`src/rtl/cache_miss_handler_pkg.sv`:
```
// Shared definitions for the cache miss handler: default widths and FSM state encoding.
package cache_miss_handler_pkg;

    localparam int unsigned DefAddrWidth = 8;
    localparam int unsigned DefDataWidth = 8;
    // Narrowest timeout counter width; wider only when the timeout needs it.
    localparam int unsigned MinTimerWidth = 8;

    // IDLE must stay at zero so the reset state decodes as all-zero.
    typedef enum logic [3:0] {
        StIdle    = 4'd0,
        StLookup  = 4'd1,
        StCheck   = 4'd2,
        StMemrd   = 4'd3,
        StFill    = 4'd4,
        StCwrite  = 4'd5,
        StCsettle = 4'd6,
        StMemwr   = 4'd7,
        StSettle  = 4'd8,
        StDone    = 4'd9
    } state_e;

    // True in the states that hold mem_req high.
    function automatic logic is_mem_state(input state_e s);
        return (s == StMemrd) || (s == StMemwr);
    endfunction

    // Width of the timeout counter for a given timeout value.
    function automatic int unsigned timer_width(input int unsigned timeout);
        int unsigned w;
        w = $clog2(timeout + 1);
        return (w > MinTimerWidth) ? w : MinTimerWidth;
    endfunction

endpackage

```
`src/rtl/cache_miss_handler_mem_timer.sv`:
```
// Memory-access watchdog: loadable down-counter that flags the last allowed wait cycle.
module cache_miss_handler_mem_timer #(
    parameter int unsigned WIDTH      = 8,
    parameter int unsigned LOAD_VALUE = 255
) (
    input  logic clk,
    input  logic rst,
    input  logic load,
    input  logic clr,
    input  logic dec,
    output logic expired
);

    logic [WIDTH-1:0] count_q;

    // Counter register: clear has priority, then load, then decrement down to zero.
    always_ff @(posedge clk or negedge rst) begin
        if (!rst) begin
            count_q <= '0;
        end else if (clr) begin
            count_q <= '0;
        end else if (load) begin
            count_q <= WIDTH'(LOAD_VALUE);
        end else if (dec && (count_q != '0)) begin
            count_q <= count_q - WIDTH'(1);
        end
    end

    // A count of one means this is the final cycle the requester may wait.
    assign expired = (count_q == WIDTH'(1));

endmodule

```
`src/rtl/cache_miss_handler.sv`:
```
// Requester-side controller for the LRU data cache: load lookup, miss fill from memory and
// write-through stores, with a watchdog on every memory access.
module cache_miss_handler
    import cache_miss_handler_pkg::*;
#(
    parameter int unsigned ADDR_WIDTH  = DefAddrWidth,
    parameter int unsigned DATA_WIDTH  = DefDataWidth,
    parameter int unsigned MEM_TIMEOUT = 255
) (
    input  logic                  clk,
    input  logic                  rst,
    // CPU side
    input  logic                  req_valid,
    input  logic                  req_we,
    input  logic [ADDR_WIDTH-1:0] req_addr,
    input  logic [DATA_WIDTH-1:0] req_wdata,
    output logic                  req_ready,
    output logic                  rsp_valid,
    output logic [DATA_WIDTH-1:0] rsp_data,
    output logic                  rsp_err,
    // Cache side
    output logic                  cache_we,
    output logic [ADDR_WIDTH-1:0] cache_addr,
    output logic [DATA_WIDTH-1:0] cache_wdata,
    input  logic [DATA_WIDTH-1:0] cache_rdata,
    input  logic                  cache_hit,
    // Memory side
    output logic                  mem_req,
    output logic                  mem_we,
    output logic [ADDR_WIDTH-1:0] mem_addr,
    output logic [DATA_WIDTH-1:0] mem_wdata,
    input  logic                  mem_ack,
    input  logic [DATA_WIDTH-1:0] mem_rdata
);

    localparam logic [DATA_WIDTH-1:0] MissData   = {DATA_WIDTH{1'b1}};
    localparam int unsigned           TimerWidth = timer_width(MEM_TIMEOUT);

    state_e state_q, state_d;

    // Request latches and the word/error reported in DONE.
    logic                  we_q, we_d;
    logic [ADDR_WIDTH-1:0] addr_q, addr_d;
    logic [DATA_WIDTH-1:0] wdata_q, wdata_d;
    logic [DATA_WIDTH-1:0] data_q, data_d;
    logic                  err_q, err_d;

    logic timer_load, timer_clr, timer_dec, timer_expired;
    logic accept;

    // req_ready is a register that mirrors state IDLE, so this is a true handshake.
    assign accept = req_valid && req_ready;

    // Watchdog restarts on every entry to a memory-wait state and is idle otherwise.
    assign timer_load = is_mem_state(state_d) && !is_mem_state(state_q);
    assign timer_dec  = is_mem_state(state_q);
    assign timer_clr  = (state_q == StIdle);

    cache_miss_handler_mem_timer #(
        .WIDTH      (TimerWidth),
        .LOAD_VALUE (MEM_TIMEOUT)
    ) u_mem_timer (
        .clk     (clk),
        .rst     (rst),
        .load    (timer_load),
        .clr     (timer_clr),
        .dec     (timer_dec),
        .expired (timer_expired)
    );

    // Next-state and datapath-latch logic.
    always_comb begin
        state_d = state_q;
        we_d    = we_q;
        addr_d  = addr_q;
        wdata_d = wdata_q;
        data_d  = data_q;
        err_d   = err_q;
        unique case (state_q)
            StIdle: begin
                if (accept) begin
                    we_d    = req_we;
                    addr_d  = req_addr;
                    wdata_d = req_wdata;
                    data_d  = '0;
                    err_d   = 1'b0;
                    state_d = req_we ? StCwrite : StLookup;
                end
            end
            StLookup: state_d = StCheck;
            StCheck: begin
                if (cache_hit) begin
                    data_d  = cache_rdata;
                    state_d = StSettle;
                end else begin
                    state_d = StMemrd;
                end
            end
            StMemrd: begin
                // An ack in the expiry cycle still counts as a good read.
                if (mem_ack) begin
                    data_d  = mem_rdata;
                    state_d = StFill;
                end else if (timer_expired) begin
                    data_d  = MissData;
                    err_d   = 1'b1;
                    state_d = StDone;
                end
            end
            StFill:    state_d = StSettle;
            StCwrite:  state_d = StCsettle;
            StCsettle: state_d = StMemwr;
            StMemwr: begin
                if (mem_ack) begin
                    state_d = StDone;
                end else if (timer_expired) begin
                    data_d  = MissData;
                    err_d   = 1'b1;
                    state_d = StDone;
                end
            end
            StSettle: state_d = StDone;
            StDone:   state_d = StIdle;
            default:  state_d = StIdle;
        endcase
    end

    // State and datapath latches.
    always_ff @(posedge clk or negedge rst) begin
        if (!rst) begin
            state_q <= StIdle;
            we_q    <= 1'b0;
            addr_q  <= '0;
            wdata_q <= '0;
            data_q  <= '0;
            err_q   <= 1'b0;
        end else begin
            state_q <= state_d;
            we_q    <= we_d;
            addr_q  <= addr_d;
            wdata_q <= wdata_d;
            data_q  <= data_d;
            err_q   <= err_d;
        end
    end

    // Moore outputs, registered from the next state so they line up with the state register.
    always_ff @(posedge clk or negedge rst) begin
        if (!rst) begin
            req_ready   <= 1'b1;
            rsp_valid   <= 1'b0;
            rsp_data    <= '0;
            rsp_err     <= 1'b0;
            cache_we    <= 1'b0;
            cache_addr  <= '0;
            cache_wdata <= '0;
            mem_req     <= 1'b0;
            mem_we      <= 1'b0;
            mem_addr    <= '0;
            mem_wdata   <= '0;
        end else begin
            req_ready   <= (state_d == StIdle);
            rsp_valid   <= (state_d == StDone);
            rsp_data    <= (state_d == StDone) ? data_d : '0;
            rsp_err     <= (state_d == StDone) && err_d;
            cache_we    <= (state_d == StFill) || (state_d == StCwrite);
            cache_addr  <= addr_d;
            cache_wdata <= (state_d == StFill)   ? data_d  :
                           (state_d == StCwrite) ? wdata_d : '0;
            mem_req     <= is_mem_state(state_d);
            mem_we      <= (state_d == StMemwr);
            mem_addr    <= addr_d;
            mem_wdata   <= (state_d == StMemwr) ? wdata_d : '0;
        end
    end

    // we_q is kept for observability of the latched request type.
    logic unused_we;
    assign unused_we = we_q;

endmodule

```
`config.mk`:
```
export PLATFORM = ihp-sg13g2
export DESIGN_NAME = cache_miss_handler
export DESIGN_NICKNAME = d
export VERILOG_FILES = /design/src/rtl/cache_miss_handler_pkg.sv /design/src/rtl/cache_miss_handler_mem_timer.sv /design/src/rtl/cache_miss_handler.sv
export SDC_FILE = /design/constraint.sdc
export NUM_CORES = 1
export LEC_CHECK = 0
export BUFFER_PORTS_ARGS = -buffer_cell sg13g2_buf_2
export CORE_ASPECT_RATIO = 1.4
export CORE_MARGIN = 25
export CORE_UTILIZATION = 48
export DETAILED_ROUTE_END_ITERATION = 6
export GPL_TIMING_DRIVEN = 0
export HOLD_SLACK_MARGIN = 0.03
export PLACE_DENSITY = 0.73
export SYNTH_ARGS = -nofsm -noshare
export SYNTH_HDL_FRONTEND = slang
export SYNTH_SLANG_ARGS = --single-unit
export TNS_END_PERCENT = 20
```
`constraint.sdc`:
```
create_clock -name clk -period 2.8 [get_ports clk]
set_clock_uncertainty 0.2 [all_clocks]
set_input_delay 0.7 -clock clk [delete_from_list [all_inputs] [get_ports clk]]
set_output_delay 0.7 -clock clk [all_outputs]
set_load 0.01 [all_outputs]
```
# --- Word-level counts from Yosys, hierarchy flattened ---
# Index checks and enable logic that the tools add are counted.
op_classes:
  n_addsub: 1
  eq_ne: 14
  mux: 26
  n_reduce_logical: 14
op_table:
  columns: ["cell", "count"]
  rows:
  - ["2-to-1 mux 8 bit", 14]
  - ["case mux 4 bit (9 select lines)", 1]
  - ["case mux 8 bit (4 select lines)", 1]
  - ["== test 4 x 3 -> 1 bit, second input constant", 7]
  - ["2-to-1 mux 4 bit", 5]
  - ["== test 4 x 2 -> 1 bit, second input constant", 3]
  - ["== test 4 bit, second input constant", 2]
  - ["== test 8 x 1 -> 1 bit, second input constant", 1]
  - ["logical NOT 4 bit", 2]
  - ["nonzero test 8 bit", 1]
  - ["subtractor 8 x 1 -> 8 bit, second input constant", 1]
  - ["== test 4 x 1 -> 1 bit, second input constant", 1]
  - ["logical AND 1 bit", 4]
  - ["logical OR 1 bit", 3]
  - ["2-to-1 mux 1 bit", 3]
  - ["2-to-1 mux 3 bit", 1]
  - ["nonzero test 3 bit", 1]
  - ["case mux 1 bit (2 select lines)", 1]
  - ["AND reduction 2 bit", 1]
  - ["OR reduction 2 bit", 1]
  - ["logical NOT 1 bit", 1]
totals:
  register_bits: 67
  in_bits: 38
  out_inout_bits: 46
  word_cells: 70

# --- Depth between registers and ports, before layout ---
# Gate-level depths: netlist of the first run.
logic_depth:
  word_depth: 9
  depth_mapped: 8
  depth_no_buf: 5

# --- Hierarchy ---
# Synthesis of the first run repeated with hierarchy kept, for this count alone.
hier_totals:
  hier_cells: 312
  hier_area_um2: 5698.7
modules_own_cells:
  columns: ["module", "instances", "cells_per_inst", "area_per_inst_um2", "seq_area_each_um2"]
  rows:
  - ["cache_miss_handler", 1, 266, 4931.2, 2890.3]
  - ["cache_miss_handler_mem_timer", 1, 46, 767.5, 391.9]

# --- Least setup slack after synthesis of the first run ---
# No wires, ideal clock.
synth_timing:
  path_kind: "input-to-reg"
  startpoint: "input mem_ack"
  endpoint: "register u_mem_timer.count_q[7]"
  setup_ns: 0.118
  t_arrival_ns: 1.447
  t_required_ns: 2.482
  path_slack_ns: 1.035
  cell_stages: 8
  n_path_buf: 3
  path_cell_list: "buf_4 -> mux2_1 -> a21o_1 -> and3_1 -> buf_4 -> a221oi_1 -> buf_4 -> nand2b_1"
synth_via:
  elab_chain_len: 7
  word_cells_on_any_way: 10
  classes_between: "2 x eq/ne; 5 x mux; 3 x reduce/logical"
synth_lines:
  columns: ["item", "line_no", "rtl"]
  rows:
  - ["from (decl)", "cache_miss_handler.sv:32", "input logic mem_ack,"]
  - ["2-to-1 mux 4 bit, on equally long branches", "cache_miss_handler.sv:114, cache_miss_handler.sv:101", null]
  - ["case mux 4 bit (9 select lines) *", "cache_miss_handler.sv:79", "unique case (state_q)"]
  - ["== test 4 x 2 -> 1 bit or == test 4 x 3 -> 1 bit (tied branches)", "cache_miss_handler_pkg.sv:25", "return (s == StMemrd) || (s == StMemwr);"]
  - ["logical OR 1 bit *", "cache_miss_handler_pkg.sv:25", null]
  - ["logical AND 1 bit *", "cache_miss_handler.sv:55", "assign timer_load = is_mem_state(state_d) && !is_mem_state(state_q);"]
  - ["2-to-1 mux 8 bit", "cache_miss_handler_mem_timer.sv:22", "end else if (load) begin"]
  - ["2-to-1 mux 8 bit", "cache_miss_handler_mem_timer.sv:20", "end else if (clr) begin"]
  - ["to (signal assigned)", "cache_miss_handler_mem_timer.sv:23", "count_q <= WIDTH'(LOAD_VALUE);"]
  - ["to (signal assigned)", "cache_miss_handler_mem_timer.sv:25", "count_q <= count_q - WIDTH'(1);"]
  - ["to (decl)", "cache_miss_handler_mem_timer.sv:14", "logic [WIDTH-1:0] count_q;"]
# Mark *: on every way between the ends. The rest lies on a longest branch, timed or not.
# A chain may end at the register's enable or synchronous reset.

# --- Worst setup path after layout of the first run ---
layout_timing:
  startpoint: "register state_q[2]"
  endpoint: "register mem_wdata[6]"
layout_via:
  word_cells_on_any_way: 17
  classes_between: "9 x eq/ne; 7 x mux; 1 x reduce/logical"
layout_lines:
  columns: ["item", "line_no", "rtl"]
  rows:
  - ["from (decl)", "cache_miss_handler.sv:39", "state_e state_q, state_d;"]
  - ["from (signal assigned)", "cache_miss_handler.sv:131", "state_q <= StIdle;"]
  - ["from (signal assigned)", "cache_miss_handler.sv:138", "state_q <= state_d;"]
  - ["logical NOT 4 bit", "cache_miss_handler.sv:79", null]
  - ["2-to-1 mux 8 bit", "cache_miss_handler.sv:79", null]
  - ["via wdata_d[6]", "cache_miss_handler.sv:44", "logic [DATA_WIDTH-1:0] wdata_q, wdata_d;"]
  - ["2-to-1 mux 8 bit", "cache_miss_handler.sv:173", "mem_wdata <= (state_d == StMemwr) ? wdata_d : '0;"]
  - ["to (signal assigned)", "cache_miss_handler.sv:173", null]
  - ["to (decl)", "cache_miss_handler.sv:31", "output logic [DATA_WIDTH-1:0] mem_wdata,"]
# The timed path passes the listed nets, and every way through them passes these cells.

==> results.txt, run 1 <==
----------------------------------------------------
[Power and ir drop]
  Maximum ir drop on the vdd rail ... approximately 2300 uV
  Sequential fraction of design power ... 51.3%
  Pwr per Cell Area ... ~490 mW/mm^2
  Net switching power ... about 0.00086 W
  Part of the power in combinational logic ... around 28%
  Pleak ... 311.3 nW
  Clock share of power ... between 20% and 30%
  Internal power contribution ... ~0.0026 W
  Switching part of the total ... 25.07%
  Pwr Total ... about 0.0034 W

[Min path]
  Hold Path Class ... reg2reg

[Critical path]
  Class of the most critical setup path ... reg2reg
  Critical Path Most Common Cell ... buf_1
  Kind of end point of the critical path ... flop
  Crit Path Max Fanout ... 8
  Startpoint type of the worst setup path ... flop
  Number of buffer and inverter instances along the worst setup path ... 7
  Required time at the worst-slack endpoint ... 2.82 ns
  Worst path arrival time ... 2.21 ns
  Slowest cell on the critical path ... or4_2
  Stage delay of the slowest cell on the critical path ... around 0.23 ns
  Critical path's top delay family ... buffers and inverters
  Ordered list of cells on the worst path ... buf_1 > or4_2 > buf_4 > buf_1 > nor2_1 > buf_2 > buf_1 > buf_4 > buf_1 > mux2_1 > and2_1

[Detailed routing]
  Detailed Route WL ... around 12,000 microns
  Drt first-iter violations ... between 100 and 150
  Avg WL per Cell ... about 27 microns
  Vias/cell ... ~5.6
  Via count ... 2,417
  DRC violations left ... 0
  First-pass detailed-route iteration total ... 4
  Number of routed nets with antenna violations ... 0

[Layout]
  Fraction of final layout cells sized beyond drive strength 1 ... roughly 27%
  Area used by sequential logic in the layout ... between 0.003 and 0.004 sq mm
  Fin nets ... about 460
  Total of fill cells in the finished design ... slightly below 600
  Count of antenna diodes in the layout ... 0
  Commonest cells after routing, fill and taps aside ... buf_2 (85), dfrbpq_1 (67), inv_1 (41), buf_1 (40), a21o_1 (26)
  Area grow syn2layout ... 25.02%
  Most common library cell in the layout ignoring fill and taps ... buf_2
  Area of combinational cells with multiple inputs ... around 0.0019 sq mm

[Yosys]
  Post-synthesis instance area ... between 0.005 and 0.006 sq mm
  Synthesized netlist net count ... ~330
  Post-synthesis cell type with the largest combined area ... dfrbpq_1
  Ys flop type ... dfrbpq_1
  Yosys cell types ... 33
  Sequential fraction of the synthesis area ... between 50% and 60%
  Fraction of synthesized cell area taken by the top area cell type ... about 59%
  Top cells by area in the synthesized netlist ... dfrbpq_1 (59%), a21o_1 (5.9%), mux2_1 (5.9%), a21oi_1 (2.9%), inv_1 (2.7%)
  Seq cells post-synth ... 67
  Post-synthesis cell count ... ~300
  Mean instance size in the synthesized netlist ... 18.96 sq um
  Synthesis warning total ... 1

[Floorplan]
  Overall die area ... 0.02505 sq mm
  Horizontal die dimension ... 141.1 microns
  Vert. Die Dim ... about 180 microns
  Initial cell density of the core ... between 40 and 50%
  Tap cells ... 0
  Standard cell core area ... between 0.01 and 0.015 sq mm
  Core Rows ... 33
  # IOs ... 84

[CTS]
  Worst skew pair latency ... 0.33 ns
  CTS-repair resized insts ... 0
  Clk buf depth ... 2
  CTS tree ... done
  Clock buffers created by TritonCTS ... 17
  CTS HTree Levels ... 4
  Clock Root Buffer ... buf_4
  Count of buffers added by post-CTS timing repair for setup ... 0
  Clock slew at the register clock pins of the worst setup and hold paths ... about 0.03 ns
  CTS hold repair buffers ... 0
  Clock sink total ... 67

[Placement]
  Final Wtd Congestion ... 0.5398
  Detailed Place HPWL ... about 9300 microns
  Number of buffers inserted by port buffering ... a little over 80

[Timing]
  Final worst hold slack ... about 0.11 ns
  Total count of max-transition violations in the final report ... 0
  Post-Route Setup TNS ... 0 ns
  Setup repair after global routing missed its margin ... no
  Peak clock frequency supported by timing ... approximately 460 MHz
  Slew at the pin with the worst max-slew slack ... 0.3490 ns
  Time the final worst path needs with I/O delays and setup ... 2.192 ns
  Normalized max-slew margin ... a little under nine tenths
  Max-fanout violation count ... 1
  Share of the cycle needed by the critical path after routing ... between 70% and 80%
  Hold violation count in the final report ... 0
  Final count of negative-setup-slack endpoints ... 0

[Global routing]
  Peak-usage layer in the global routing report ... Metal2
  Antenna violations before repair ... 0
  Metal4 capacity usage during global routing ... 0.2238%
  Metal2 global-route usage ... 17.70%
  Via count of the first global-routing pass ... between 2,000 and 3,000
  Largest net degree at the start of global routing ... 17
  Global Route Metal3 Usage ... under 10%
  Total track usage ... about 6.7%
  Sum of overflow across all layers after global routing ... 0
  Global-route wire length before repair ... roughly 18,000 microns

[Run status]
  Violated checks ... max-fanout violations
  Run status ... complete, but fails checks

[Flow run]
  Number of max-cap violations ... 0

----------------------------------------------------
-- synthesized netlist by cell type, types with 4 or more instances --
cell type / count
dfrbpq_1: 67
inv_1: 28
a21o_1: 26
a21oi_1: 18
mux2_1: 18
nand2_1: 16
nor2_1: 15
buf_1: 14
nor3_1: 14
o21ai_1: 14
and2_1: 11
buf_4: 8
nand2b_1: 8
nor2b_1: 4
-- area by class of cell --
cell class,count,share of cell area (%)
Sequential cell,67,47.08
Inverter,28,2.186
Buffer,26,3.852
Multi-Input combinational cell,173,26.86
Timing Repair Buffer,108,13.38
Clock buffer,17,5.622
Clock inverter,13,1.015
-- power by group through the flow --
stage	combinational (W)	clock (W)	sequential, W
2_1_floorplan	0.000584	0	0.00178
3_3_place_gp	0.000886	0	0.00178
3_5_place_dp	0.000950	0	0.00177
4_1_cts	0.000963	0.000730	0.00176
5_1_grt	0.00106	0.000774	0.00178
6_report	0.000956	0.000716	0.00176
-- routing by layer --
metal | wire length, microns | vias to the layer above
Metal3 | 4839 | 31
Metal5 | 0 | -
Metal1 | - | 1302
Metal4 | 212 | 0
Metal2 | 6810 | 1084
-- tightest hold or removal path, cell delays in order (launching register included) --
cell      delay (ns)
dfrbpq_1        0.19
inv_1           0.04
a21oi_1         0.05
-- state kept, by name (all words and copies together), names as in the netlist, 4 cells and up --
register	cells
wdata_q	8
state_q	4
u_mem_timer.count_q	8
mem_addr	8
cache_wdata	8
data_q	8
rsp_data	8
mem_wdata	8
-- path summary, 6_finish.rpt --
path                                           to  cells past startpoint            startpoint  slack [ns]
setup / recovery           mem_wdata[6]$_DFF_PN0_                     11  state_q[2]$_DFF_PN0_        0.61
hold / removal                    err_q$_DFF_PN0_                      2       err_q$_DFF_PN0_        0.11
setup reg to reg           mem_wdata[6]$_DFF_PN0_                     11  state_q[2]$_DFF_PN0_        0.61
hold reg to reg                   err_q$_DFF_PN0_                      2       err_q$_DFF_PN0_        0.11
max in group asynchronous  mem_wdata[1]$_DFF_PN0_                      4                   rst        1.36
min in group asynchronous     data_q[0]$_DFF_PN0_                      2                   rst        0.58
-- metrics by stage --
stage	instance area, sq um	std cells	util (%)	worst slack [ns]
detailed placement	6508	402	57.82	0.5383
floorplan	5576	294	-	1.035
global placement	6320	376	56.14	0.8216
global route	6971	432	61.93	0.4615
finish	6971	432	61.93	0.6083
CTS	6971	432	61.93	0.6040
-- cells by family after synthesis --
group	synth area share (%)
compound gates	12.49
flops	58.87
buf+inv	7.550
mux	5.858
simple gates	14.97
xor+xnor	0.2603
(Power assumes the default switching activity.)
==> run 2, diff against run 1 <==
Settings changed: PLACE_DENSITY 0.73 to 0.76.
Clock period 2.8 ns to 2 ns, I/O delays scaled along.
==> run 2 against run 1 <==
Non-clock buffer count rose by 1. Register-to-register slack got worse by 0.49 ns. Critical path type unchanged. Wire length rose by 1.5%. Critical endpoint unchanged. Critical path depth did not move. The run still ends with max-fanout violations unresolved.
==> results.txt, run 2 (synthesis results as in run 1) <==
----------------------------------------------------
[Run status]
  Run status ... complete, but fails checks
  Violated checks ... max-fanout violations

[Placement]
  Final Wtd Congestion ... 0.5666 (+5.0%)
  Standard cell area after detailed placement ... 0.006516 sq mm (+0.11%)
  Number of buffers inserted by port buffering ... 82 (unchanged)
  Detailed Place HPWL ... 9475 microns (+1.4%)

[Detailed routing]
  First-pass detailed-route iteration total ... 4 (unchanged)
  Metal3 wire len ... 4827 microns (-0.25%)
  Via count ... 2,507 (+3.7%)
  Detailed Route WL ... 12,040 microns (+1.5%)
  Length of routed Metal4 wiring ... 303 microns (+43%)
  Vias/cell ... 5.790 (+3.5%)
  Metal2 Wirelength ... 6912 microns (+1.5%)
  Number of routed nets with antenna violations ... 0 (unchanged)
  Drt first-iter violations ... 128 (+3.2%)
  DRC violations left ... 0 (unchanged)
  Avg WL per Cell ... 27.81 microns (+1.3%)

[Power and ir drop]
  Maximum ir drop on the vdd rail ... 6589 uV (+180%)
  Pwr Total ... 0.004810 W (+40%)
  Net switching power ... 0.001201 W (+39%)
  Pwr per Cell Area ... 687.7 mW/mm^2 (+40%)
  Clock share of power ... 20.9% (about the same)
  Switching part of the total ... 24.96% (-0.12 points)
  Internal power contribution ... 0.003610 W (+40%)
  Pleak ... 313.2 nW (+0.61%)
  Part of the power in combinational logic ... 27.8% (about the same)
  Sequential fraction of design power ... 51.3% (about the same)

[Critical path]
  Worst r2r path cells ... 11 (unchanged)
  Slowest cell on the critical path ... or4_2
  Ordered list of cells on the worst path ... buf_1 > or4_2 > buf_4 > buf_2 > nor2_1 > buf_2 > buf_2 > buf_4 > buf_4 > mux2_1 > and2_1
  Reg2Reg Launch Point ... state_q[2]$_DFF_PN0_
  Worst path arrival time ... 1.90 ns (-0.31 ns)
  Startpoint type of the worst setup path ... flop
  Class of the most critical setup path ... reg2reg
  Kind of end point of the critical path ... flop
  Stage delay of the slowest cell on the critical path ... 0.22 ns (about the same)
  Reg2reg end ... mem_wdata[6]$_DFF_PN0_
  Crit Path Max Fanout ... 8 (unchanged)
  Reg2Reg Setup Slack ... 0.12 ns (-0.49 ns)
  Required time at the worst-slack endpoint ... 2.02 ns (-0.80 ns)

[Min path]
  Launch instance of the worst min-delay path ... err_q$_DFF_PN0_
  Min-Delay Path Depth ... 2 (unchanged)
  Hold Path Class ... reg2reg
  Hold Path End ... err_q$_DFF_PN0_

[Timing]
  Total count of max-transition violations in the final report ... 0 (unchanged)
  Setup repair after global routing missed its margin ... no
  Normalized max-slew margin ... 86.22% (+0.14 points)
  Peak clock frequency supported by timing ... 531.3 MHz (+16%)
  Time the final worst path needs with I/O delays and setup ... 1.882 ns (-0.3095 ns)
  Share of the cycle needed by the critical path after routing ... 94.11% (+16 points)
  Max-fanout violation count ... 1 (unchanged)
  Final count of negative-setup-slack endpoints ... 0 (unchanged)
  Hold violation count in the final report ... 0 (unchanged)
  Slew at the pin with the worst max-slew slack ... 0.3454 ns (-0.003541 ns)

[Global routing]
  Via count of the first global-routing pass ... 2,516 (-1.4%)
  Global-route wire length before repair ... 18,110 microns (+0.20%)
  Total track usage ... 6.791% (+0.13 points)
  Antenna violations before repair ... 0 (unchanged)
  Largest net degree at the start of global routing ... 17 (unchanged)
  Sum of overflow across all layers after global routing ... 0 (unchanged)

[Floorplan]
  # IOs ... 84 (unchanged)
  Overall die area ... 0.02505 sq mm (unchanged)
  Tap cells ... 0 (unchanged)
  Standard cell core area ... 0.01126 sq mm (unchanged)
  Core Rows ... 33 (unchanged)
  Horizontal die dimension ... 141.1 microns (unchanged)
  Vert. Die Dim ... 177.5 microns (unchanged)
  Initial cell density of the core ... 49.53% (unchanged)

[Layout]
  Commonest cells after routing, fill and taps aside ... buf_2 (88), dfrbpq_1 (67), inv_1 (41), buf_1 (37), a21o_1 (26)
  Fin nets ... 460 (+0.22%)
  Total of fill cells in the finished design ... 571 (-3.5%)
  Non-Filler Cell Area, Final ... 0.006995 sq mm (+0.34%)
  Fraction of final layout cells sized beyond drive strength 1 ... 28.18% (+1.1 points)
  Most common library cell in the layout ignoring fill and taps ... buf_2
  Count of antenna diodes in the layout ... 0 (unchanged)
  Area grow syn2layout ... 25.45%

[CTS]
  Clock Root Buffer ... buf_4
  CTS HTree Levels ... 4 (unchanged)
  Clock buffers created by TritonCTS ... 17 (unchanged)
  Clock sink total ... 67 (unchanged)
  Clock slew at the register clock pins of the worst setup and hold paths ... 0.03 ns (about the same)
  Count of buffers added by post-CTS timing repair for setup ... 0 (unchanged)
  Clk buf depth ... 2 (unchanged)
  Worst skew pair latency ... 0.33 ns (about the same)
  CTS tree ... done

[Flow run]
  Number of max-cap violations ... 0 (unchanged)

----------------------------------------------------
## run 2: cell count changes in the layout (fill, tap and decap cells not counted), sizes merged
cell,delta
buf,+1
## run 2: what timing repair did
action | CTS | global route
gates resized for setup | 3 | 3
pin swaps | 0 | 0
hold buffers | 0 | 0
endpoints found under the setup margin | 18 | 12
## run 2: critical path, delay by kind of cell (launching register included)
kind,cells,cell delay (ns)
buffers and inverters,7,0.84
and+or+nand+nor,3,0.36
DFF,1,0.18
muxes,1,0.18
## run 2: per-layer routing
| layer | global-route usage [%] | part of all wire [%] |
|---|---|---|
| Metal2 | 18.45 | 57 |
| Metal3 | 9.681 | 40 |
| Metal4 | 0.09327 | 2.5 |
| Metal5 | 0 | 0 |
## run 2: power by group through the flow
| stage | combinational (W) | clock [W] | sequential [W] |
|---|---|---|---|
| 2_1_floorplan | 0.000817 | 0 | 0.00250 |
| 3_3_place_gp | 0.00124 | 0 | 0.00248 |
| 3_5_place_dp | 0.00133 | 0 | 0.00248 |
| 4_1_cts | 0.00134 | 0.00102 | 0.00247 |
| 5_1_grt | 0.00148 | 0.00109 | 0.00249 |
| 6_report | 0.00134 | 0.00101 | 0.00247 |
## run 2: worst max path at each step
stage / cells after the start / to / startpoint / slack, ns
2_1_floorplan: 8 / u_mem_timer.count_q[7]$_DFFE_PN0P_ / mem_ack / 0.43
3_3_place_gp: 8 / req_ready$_DFF_PN1_ / req_valid / 0.21
3_5_place_dp: 11 / mem_wdata[6]$_DFF_PN0_ / state_q[2]$_DFF_PN0_ / -0.17
4_1_cts: 12 / req_ready$_DFF_PN1_ / state_q[2]$_DFF_PN0_ / 0.01
5_1_grt: 11 / mem_wdata[6]$_DFF_PN0_ / state_q[2]$_DFF_PN0_ / 0.02
6_report: 11 / mem_wdata[6]$_DFF_PN0_ / state_q[2]$_DFF_PN0_ / 0.12
## run 2: metrics by stage
stage	hold slack (ns)	instances	utilization (%)	setup WS, ns	setup TNS (ns)
2_1_floorplan	0.06646	294	-	0.4345	0
3_3_place_gp	0.08245	376	56.14	0.2112	0
3_5_place_dp	0.09394	403	57.88	-0.1730	-1.226
4_1_cts	0.1036	433	62.06	0.01346	0
5_1_grt	0.1198	433	62.14	0.01545	0
6_report	0.09962	433	62.14	0.1178	0
## run 2: cell type report
class | count | area [sq um] | share of cell area [%]
inverters | 28 | 152.4 | 2.179
clock buffers | 17 | 391.9 | 5.603
clock inverters | 13 | 70.76 | 1.012
repair buffers | 109 | 952.6 | 13.62
multi-input cells | 173 | 1876 | 26.82
flip-flops and latches | 67 | 3282 | 46.93
plain buffers | 26 | 268.5 | 3.839
==> run 3, diff against run 2 <==
Settings changed: ABC_AREA from default to 1, PLACE_DENSITY 0.76 to 0.77.
==> run 3 against run 2 <==
The run still ends with max-fanout violations unresolved. Combinational power down 3%. First-iteration DRC count up 46%. Synthesized cell count up 3.1%. Core utilization up 0.41 points. Hold slack better by 0.00051 ns. Highest routed layer is now Metal5. Register-to-register slack better by 0.05 ns. Largest cell class unchanged. Cell count up 1.4%. Maximum frequency up 2.8%. Die area down 3.4%. Cell area down 4.5%. Worst setup slack better by 0.051 ns.
==> results.txt, run 3 <==
----------------------------------------------------
[CTS]
  CTS HTree Levels ... 4 (unchanged)
  CTS-repair resized insts ... 0 (-3)
  Clock Root Buffer ... buf_4
  Count of buffers added by post-CTS timing repair for setup ... 0 (unchanged)
  Clock buffers created by TritonCTS ... 17 (unchanged)
  Clock slew at the register clock pins of the worst setup and hold paths ... 0.03 ns (about the same)
  Clk buf depth ... 2 (unchanged)
  Worst skew pair latency ... 0.33 ns (about the same)
  CTS hold repair buffers ... 0 (unchanged)
  CTS tree ... done
  Clock sink total ... 67 (unchanged)

[Floorplan]
  Horizontal die dimension ... 138.8 microns (-1.6%)
  Standard cell core area ... 0.01068 sq mm (-5.1%)
  Vert. Die Dim ... 174.3 microns (-1.8%)
  Overall die area ... 0.02419 sq mm (-3.4%)
  Core Rows ... 32 (-3.0%)
  Initial cell density of the core ... 49.58% (about the same)
  Tap cells ... 0 (unchanged)
  # IOs ... 84 (unchanged)

[Timing]
  Max-fanout violation count ... 1 (unchanged)
  Slew at the pin with the worst max-slew slack ... 0.2454 ns (-0.1001 ns)
  Peak clock frequency supported by timing ... 546.1 MHz (+2.8%)
  Min setup slack post-route ... 0.1688 ns (+0.05102 ns)
  Normalized max-slew margin ... 90.21% (+4.0 points)
  Time the final worst path needs with I/O delays and setup ... 1.831 ns (-0.05102 ns)
  Setup repair after global routing missed its margin ... no
  Final worst hold slack ... 0.1001 ns (+0.0005056 ns)
  Share of the cycle needed by the critical path after routing ... 91.56% (-2.6 points)
  Total count of max-transition violations in the final report ... 0 (unchanged)
  Hold violation count in the final report ... 0 (unchanged)
  Final count of negative-setup-slack endpoints ... 0 (unchanged)

[Yosys]
  Mean instance size in the synthesized netlist ... 17.48 sq um (-7.8%)
  Ys flop type ... dfrbpq_1
  Most numerous cell in the Yosys netlist ... dfrbpq_1
  Sequential fraction of the synthesis area ... 61.97% (+3.1 points)
  Synthesized netlist net count ... 341 (+2.7%)
  Seq cells post-synth ... 67 (unchanged)
  Top cells by area in the synthesized netlist ... dfrbpq_1 (62%), nand2_1 (8.1%), nand3_1 (3.6%), inv_1 (3.5%), o21ai_1 (3.1%)
  Synthesis warning total ... 1 (unchanged)
  Post-synth top cells ... dfrbpq_1 (67), nand2_1 (59), inv_1 (34)
  Yosys cell types ... 23 (-30%)
  Post-synthesis cell count ... 303 (+3.1%)
  Fraction of synthesized cell area taken by the top area cell type ... 61.97% (+3.1 points)
  Post-synthesis instance area ... 0.005296 sq mm (-5.0%)
  Post-synthesis cell type with the largest combined area ... dfrbpq_1

[Critical path]
  Required time at the worst-slack endpoint ... 2.01 ns (about the same)
  Reg2reg end ... u_mem_timer.count_q[0]$_DFFE_PN0P_
  Worst path arrival time ... 1.84 ns (-0.06 ns)
  Startpoint of the worst setup timing path ... state_q[3]$_DFF_PN0_
  Reg2Reg Setup Slack ... 0.17 ns (+0.05 ns)
  Reg2Reg Launch Point ... state_q[3]$_DFF_PN0_
  Startpoint type of the worst setup path ... flop
  Worst r2r path cells ... 16 (+5)
  Worst setup path endpoint ... u_mem_timer.count_q[0]$_DFFE_PN0P_
  Kind of end point of the critical path ... flop
  Crit Path Max Fanout ... 8 (unchanged)
  Class of the most critical setup path ... reg2reg

[Global routing]
  Global-route wire length before repair ... 16,620 microns (-8.2%)
  Via count of the first global-routing pass ... 2,403 (-4.5%)
  Antenna violations before repair ... 0 (unchanged)
  Sum of overflow across all layers after global routing ... 0 (unchanged)
  Largest net degree at the start of global routing ... 17 (unchanged)
  Total track usage ... 6.377% (-0.41 points)

[Placement]
  Detailed Place HPWL ... 9079 microns (-4.2%)
  Number of buffers inserted by port buffering ... 83 (+1.2%)
  Setup WS pre-CTS ... -0.08393 ns (+0.08908 ns)
  Final Wtd Congestion ... 0.5770 (+1.8%)

[Power and ir drop]
  Maximum ir drop on the vdd rail ... 6809 uV (+3.3%)
  Pleak ... 291.0 nW (-7.1%)
  Pwr per Cell Area ... 715.1 mW/mm^2 (+4.0%)
  Pwr Total ... 0.004778 W (-0.67%)

[Min path]
  Hold Path Class ... reg2reg

[Detailed routing]
  Via count ... 2,382 (-5.0%)
  Avg WL per Cell ... 25.41 microns (-8.6%)
  DRC violations left ... 0 (unchanged)
  First-pass detailed-route iteration total ... 4 (unchanged)
  Drt first-iter violations ... 187 (+46%)
  Vias/cell ... 5.426 (-6.3%)
  Detailed Route WL ... 11,150 microns (-7.4%)
  Number of routed nets with antenna violations ... 0 (unchanged)

[Layout]
  Fraction of final layout cells sized beyond drive strength 1 ... 29.38% (+1.2 points)
  Most common library cell in the layout ignoring fill and taps ... buf_2
  Commonest cells after routing, fill and taps aside ... buf_2 (86), dfrbpq_1 (67), nand2_1 (59), inv_1 (47), buf_1 (32)
  Count of antenna diodes in the layout ... 0 (unchanged)
  Total of fill cells in the finished design ... 558 (-2.3%)
  Area grow syn2layout ... 26.17%
  Area of combinational cells with multiple inputs ... 0.001678 sq mm (-11%)
  Area used by sequential logic in the layout ... 0.003282 sq mm (unchanged)
  Fin nets ... 466 (+1.3%)

[Run status]
  Run status ... complete, but fails checks
  Violated checks ... max-fanout violations

[Flow run]
  Number of max-cap violations ... 0 (unchanged)

----------------------------------------------------
## run 3: changes by cell type after synthesis, sizes merged, moves of 6 or more
cell | before | now
nand2 | 16 | 69
inv | 28 | 40
buf | 26 | 13
nor3 | 14 | 8
a21o | 26 | 0
mux2 | 18 | 8
nand3 | 3 | 21
nor2b | 4 | 13
nor2 | 16 | 22
and2 | 11 | 0
## run 3: report_power, final
group	internal, W	switching, W
sequential	0.00236	0.000120
combinational	0.000559	0.000745
clock	0.000621	0.000374
total	0.00354	0.00124
## run 3: per-stage QoR
stage / cell area [sq um] / setup TNS, ns / util [%] / instances
5_1_grt: 6682 / 0 / 62.55 / 439
2_1_floorplan: 5296 / 0 / - / 303
4_1_cts: 6679 / 0 / 62.52 / 439
3_5_place_dp: 6216 / -0.6215 / 58.19 / 409
6_report: 6682 / 0 / 62.55 / 439
3_3_place_gp: 6049 / 0 / 56.62 / 386
## run 3: kinds of logic after synthesis
| logic type | share of synthesized area (%) |
|---|---|
| muxes | 2.741 |
| xor gates and xnor gates | 1.370 |
| AOI/OAI and AO/OA | 5.686 |
| buffers and inverters | 6.338 |
| DFF | 61.97 |
| and+or+nand+nor | 21.89 |
## run 3: cell type report
cell class,instances,share of cell area [%]
Sequential cell,67,49.12
Multi-Input combinational cell,183,25.12
Timing Repair Buffer,106,13.82
Clock buffer,17,5.865
Inverter,40,3.475
Buffer,13,1.548
Clock inverter,13,1.059
## run 3: layer usage
layer	track usage (%)	wire, microns	vias up	share of wire (%)
Metal5	0	14	-	0.13
Metal1	-	-	1269	-
Metal3	10.29	4970	51	45
Metal2	15.81	5863	1060	53
Metal4	0	306	2	2.7
## run 3: worst min path at each step
stage | startpoint | endpoint | slack, ns | depth (start not counted)
after floorplan | u_mem_timer.count_q[7]$_DFFE_PN0P_ | u_mem_timer.count_q[7]$_DFFE_PN0P_ | 0.07 | 2
after global placement | err_q$_DFF_PN0_ | err_q$_DFF_PN0_ | 0.08 | 2
after detailed placement | wdata_q[7]$_DFF_PN0_ | wdata_q[7]$_DFF_PN0_ | 0.09 | 2
after CTS | wdata_q[7]$_DFF_PN0_ | wdata_q[7]$_DFF_PN0_ | 0.1 | 2
after global routing | wdata_q[2]$_DFF_PN0_ | wdata_q[2]$_DFF_PN0_ | 0.13 | 2
final | wdata_q[2]$_DFF_PN0_ | wdata_q[2]$_DFF_PN0_ | 0.10 | 2
## run 3: critical path, stage by stage (launching register included)
cell and delay [ns]:
dfrbpq_1 0.23, nor2_1 0.10, inv_2 0.05, nor2_2 0.08, nand3_1 0.09, buf_2 0.13
inv_2 0.06, nor3_2 0.04, nand2_2 0.07, nand3_1 0.10, buf_4 0.09, buf_2 0.12
nand2_2 0.05, buf_2 0.14, inv_4 0.07, nand2_1 0.04, nand2_1 0.05
